$ cat config.mk
export PLATFORM = ihp-sg13g2
export DESIGN_NAME = uart_sample_tx
export DESIGN_NICKNAME = d
export VERILOG_FILES = /design/src/rtl/uart_sample_tx.sv
export SDC_FILE = /design/constraint.sdc
export NUM_CORES = 1
export LEC_CHECK = 0
export BUFFER_PORTS_ARGS = -buffer_cell sg13g2_buf_4
export CAP_MARGIN = 25
export CORE_MARGIN = 20
export CORE_UTILIZATION = 60
export DETAILED_ROUTE_END_ITERATION = 12
export PLACE_DENSITY = 0.83
export RECOVER_POWER = 25
export SLEW_MARGIN = 20
export SYNTH_ARGS = -nofsm -noshare
export SYNTH_HDL_FRONTEND = slang
export SYNTH_SLANG_ARGS = --single-unit
export TNS_END_PERCENT = 30
$ cat constraint.sdc
create_clock -name clk -period 3.2 [get_ports clk]
set_input_delay 0.32 -clock clk [delete_from_list [all_inputs] [get_ports clk]]
set_output_delay 0.32 -clock clk [all_outputs]
set_load 0.005 [all_outputs]
$ cat src/rtl/uart_sample_tx.sv
// 16-bit sample UART transmitter: two 8N1 frames per sample, LSB byte first.
// One-deep holding register lets the source queue the next sample mid-frame.
module uart_sample_tx #(
  parameter int DELAY_FRAMES = 31
) (
  input  logic        clk,
  input  logic        rst_n,
  input  logic [15:0] sample_in,
  input  logic        sample_valid,
  output logic        sample_ready,
  output logic        uart_tx,
  output logic        busy,
  output logic        tx_done
);

  localparam int CW = $clog2(DELAY_FRAMES);
  localparam logic [CW-1:0] LAST = CW'(DELAY_FRAMES - 1);

  typedef enum logic [1:0] {
    IDLE,
    START,
    DATA,
    STOP
  } state_t;

  state_t state, state_n;

  logic [CW-1:0] cnt, cnt_n;
  logic [2:0]    bit_idx, bit_n;
  logic          phase, phase_n;
  logic [15:0]   shift, shift_n;
  logic [15:0]   hold, hold_n;
  logic          hold_full, hold_full_n;
  logic [7:0]    byte_n;
  logic          take, load, last;
  logic          tx_n, done_n;

  always_comb begin
    take    = sample_valid && sample_ready;
    last    = (cnt == LAST);
    load    = 1'b0;
    state_n = state;
    cnt_n   = cnt;
    bit_n   = bit_idx;
    phase_n = phase;
    shift_n = shift;

    unique case (state)
      IDLE: begin
        if (hold_full) begin
          load    = 1'b1;
          state_n = START;
          cnt_n   = '0;
          phase_n = 1'b0;
        end
      end
      START: begin
        cnt_n = cnt + 1'b1;
        if (last) begin
          state_n = DATA;
          cnt_n   = '0;
          bit_n   = '0;
        end
      end
      DATA: begin
        cnt_n = cnt + 1'b1;
        if (last) begin
          cnt_n = '0;
          bit_n = bit_idx + 1'b1;
          if (bit_idx == 3'd7) state_n = STOP;
        end
      end
      STOP: begin
        cnt_n = cnt + 1'b1;
        if (last) begin
          cnt_n = '0;
          if (!phase) begin
            phase_n = 1'b1;
            state_n = START;
          end else if (hold_full) begin
            load    = 1'b1;
            phase_n = 1'b0;
            state_n = START;
          end else begin
            state_n = IDLE;
          end
        end
      end
      default: state_n = IDLE;
    endcase

    if (load) shift_n = hold;
    hold_n      = take ? sample_in : hold;
    hold_full_n = take | (hold_full & ~load);

    // Line level is derived from the next state so the flop tracks the FSM.
    byte_n = phase_n ? shift_n[15:8] : shift_n[7:0];
    tx_n   = 1'b1;
    unique case (1'b1)
      (state_n == START): tx_n = 1'b0;
      (state_n == DATA):  tx_n = byte_n[bit_n];
      default:            tx_n = 1'b1;
    endcase

    done_n = (state_n == STOP) && phase_n && (cnt_n == LAST);
  end

  always_ff @(posedge clk) begin
    if (!rst_n) begin
      state        <= IDLE;
      cnt          <= '0;
      bit_idx      <= '0;
      phase        <= 1'b0;
      shift        <= '0;
      hold         <= '0;
      hold_full    <= 1'b0;
      sample_ready <= 1'b0;
      uart_tx      <= 1'b1;
      tx_done      <= 1'b0;
    end else begin
      state        <= state_n;
      cnt          <= cnt_n;
      bit_idx      <= bit_n;
      phase        <= phase_n;
      shift        <= shift_n;
      hold         <= hold_n;
      hold_full    <= hold_full_n;
      sample_ready <= ~hold_full_n;
      uart_tx      <= tx_n;
      tx_done      <= done_n;
    end
  end

  assign busy = (state != IDLE) || hold_full;

endmodule

==> metrics.txt <==
result of the run=complete, no violations; Synth-to-Final Area Change=17.4%; post-synthesis sequential area ratio=52.0%; Placed Instances=323; DRT Metal2 WL=3970 um; # IOs=23; final setup TNS=0 ps; vias in the first global route=1868; DP HPWL=5500 um; nets=353; Detail Route Metal4 WL=255 um; final core utilization=73.2%; Fmax=564 MHz; Unique masters post-synth=30; Placed Area=5070 um2; chip width=126 um; Total GRT Usage=6.38%; top_reg_cell synth=dfrbpq_1; skew final=4.50 ps; via/cell ratio=5.75; FILL cells=321; Crit. End Element=flop; CP Class=reg -> reg; post-route cell area=5200 um2; Ant. Diodes=0; Metal3 Wirelength=2780 um; Post-CTS Setup Repair Bufs=0; DRT Pass-1 Iters=4; WP data required=3300 ps; minimum clock period=1770 ps; post-route setup slack=1430 ps; Synth Area per Inst=17.6 um2; Mapped Cells=252; Core Rows=22; CTS H-tree depth=3; post_cts resized=0; Power Dens Cells=213 nW/um2; initial core utilization=62.3%; Worst-Skew Late Latency=230 ps; worst-path fanout max=7; n_taps=0; crit-path most repeated cell=a221oi_1; Worst Setup Start Kind=flop; Metal4 Resource Use GR=0.180%; Die ar.=15900 um2; final worst-path cycle share=55.5%; Critical Path AT=1870 ps; worst slew pin tran=420 ps; Routed WL=7000 um; Mapped Area=4430 um2; Hold Vio Cnt, Final=0; Final Setup Violations=0; depth of the most critical reg-to-reg path=7; Hold Crit Depth=3; max-fanout violation count=0; largest net degree at the start of global routing=9; clock buffer count from CTS=9; routed vias=1915; ordered list of cells on the worst path=nand3_1 -> nor2_1 -> mux2_1 -> nand2b_1 -> mux2_2 -> a221oi_1 -> a221oi_1; maximum clock path buffer count=2; antenna violations before repair=0; Leak=146 nW; DIE HEIGHT=126 um; grt total ovfl=0; TritonCTS Sinks=47; RSZ-0062 raised after global routing=no; DRC viols=0; ratio of cells with drive above 1 in the final layout=9.91%; 1st-iter DRT viols=71; Rel. slew slack=83.2%; Post-DRT Antenna Nets=0; root buf cell=buf_4; Yosys warnings=1; Wirelength per Cell=21.0 um; CORE AREA=7110 um2; Max Cap Violations=0; crit-path max cell delay=260 ps; final std cells w/o fill=333; Seq cells post-synth=47; first-pass GRT wire length=11300 um; Hold Buf Count CTS=0; Clock Pin Slew Worst Setup and Hold Paths=50 ps; GRT Metal2 Usage=17.6%; pre-CTS WS=1450 ps; CTS tree=done; IO buf count=22; fin. max-slew vios=0; CP max stage cell=nor2_1; GRT busiest layer=Metal2; Metal3 GRT Util=8.88%; final weighted congestion in routability-driven placement=0.487; VDD IR max=1550 uV; HP Class=in -> reg
## registers in the layout (all words and copies together) (netlist names), 2 cells and up
register and flops:
bit_idx 3, shift 16, cnt 5, hold 16, state 2
## through the flow
step	total power, mW	hold slack, ps
after floorplan	0.868	274
after global routing	1.14	250
after global placement	0.894	286
after CTS	1.11	259
after detailed placement	0.895	290
final	1.11	263
## per-layer routing
| metal | share of wire [%] | up-vias |
|---|---|---|
| Metal2 | 57 | 831 |
| Metal3 | 40 | 50 |
| Metal5 | 0 | - |
| Metal1 | - | 1034 |
| Metal4 | 3.6 | 0 |
## area by class of cell
class	count	area [um2]	share of cell area [%]
sequential	47	2300	44.3
clock buffer	9	131	2.51
inverter	10	56.2	1.08
clock inverter	1	5.44	0.105
multi-input combinational	181	1930	37.2
timing repair buffer	38	428	8.24
tie	47	341	6.56
## where the power goes
group / internal (mW) / total (mW) / switching, mW
sequential: 0.810 / 0.817 / 0.00679
clock: 0.104 / 0.223 / 0.119
combinational: 0.0316 / 0.0687 / 0.0370
total: 0.946 / 1.11 / 0.163
## cells in the final DEF (no fill, tap or decap)
cell type,n
nand3b_1,1
nor2_1,17
nand2b_1,4
a21o_1,3
or3_1,2
or2_1,1
dlygate4sd2_1,2
mux2_2,2
xnor2_1,1
dfrbpq_1,47
tiehi,47
nor3_1,2
mux2_1,20
nand2_1,23
a21oi_1,28
and3_1,1
nand2b_2,1
and2_1,22
inv_1,10
nand4_1,2
nor2b_1,3
o21ai_1,9
inv_2,1
nand3_1,23
buf_1,17
or2_2,1
a22oi_1,6
a221oi_1,3
mux4_1,3
nor4_1,3
buf_4,28
## critical path: cells and delay by family, from the launching register on
kind	cells	cell delay, ps
muxes	2	420
and+or+nand+nor	3	700
DFF	1	240
AOI/OAI and AO/OA	2	280
## cell families after synthesis
family,count (synthesis),share of synthesized area [%]
simple gates,106,20.8
compound gates,49,10.9
flops,47,52.0
buf+inv,23,4.18
mux,25,11.7
xor+xnor,1,0.328
other cells,1,0.164
## cells in the mapped netlist (2+ instances only)
library cell / number / area (um2)
nor3_1: 2 / 18.1
a21o_1: 3 / 38.1
inv_2: 2 / 14.5
inv_1: 8 / 43.5
mux2_1: 20 / 363
a21oi_1: 28 / 254
mux4_1: 3 / 114
dfrbpq_1: 47 / 2300
o21ai_1: 9 / 81.6
buf_8: 2 / 47.2
nand2_1: 23 / 167
and2_1: 22 / 200
nand4_1: 2 / 21.8
nor2b_1: 3 / 27.2
or3_1: 2 / 25.4
buf_1: 11 / 79.8
nor2_1: 17 / 123
nand3_1: 23 / 209
nand2b_1: 4 / 36.3
a221oi_1: 3 / 43.5
mux2_2: 2 / 39.9
a22oi_1: 6 / 65.1
nor4_1: 3 / 32.7
## path summary, 6_finish.rpt
check | from | to | slack [ps]
hold / removal | sample_in[13] | hold[13]$_SDFFE_PN0P_ | 260
setup / recovery | cnt[3]$_SDFF_PN0_ | uart_tx$_SDFF_PN1_ | 1430
setup reg to reg | cnt[3]$_SDFF_PN0_ | uart_tx$_SDFF_PN1_ | 1430
hold reg to reg | hold[1]$_SDFFE_PN0P_ | hold[1]$_SDFFE_PN0P_ | 300
(Power assumes the default switching activity.)
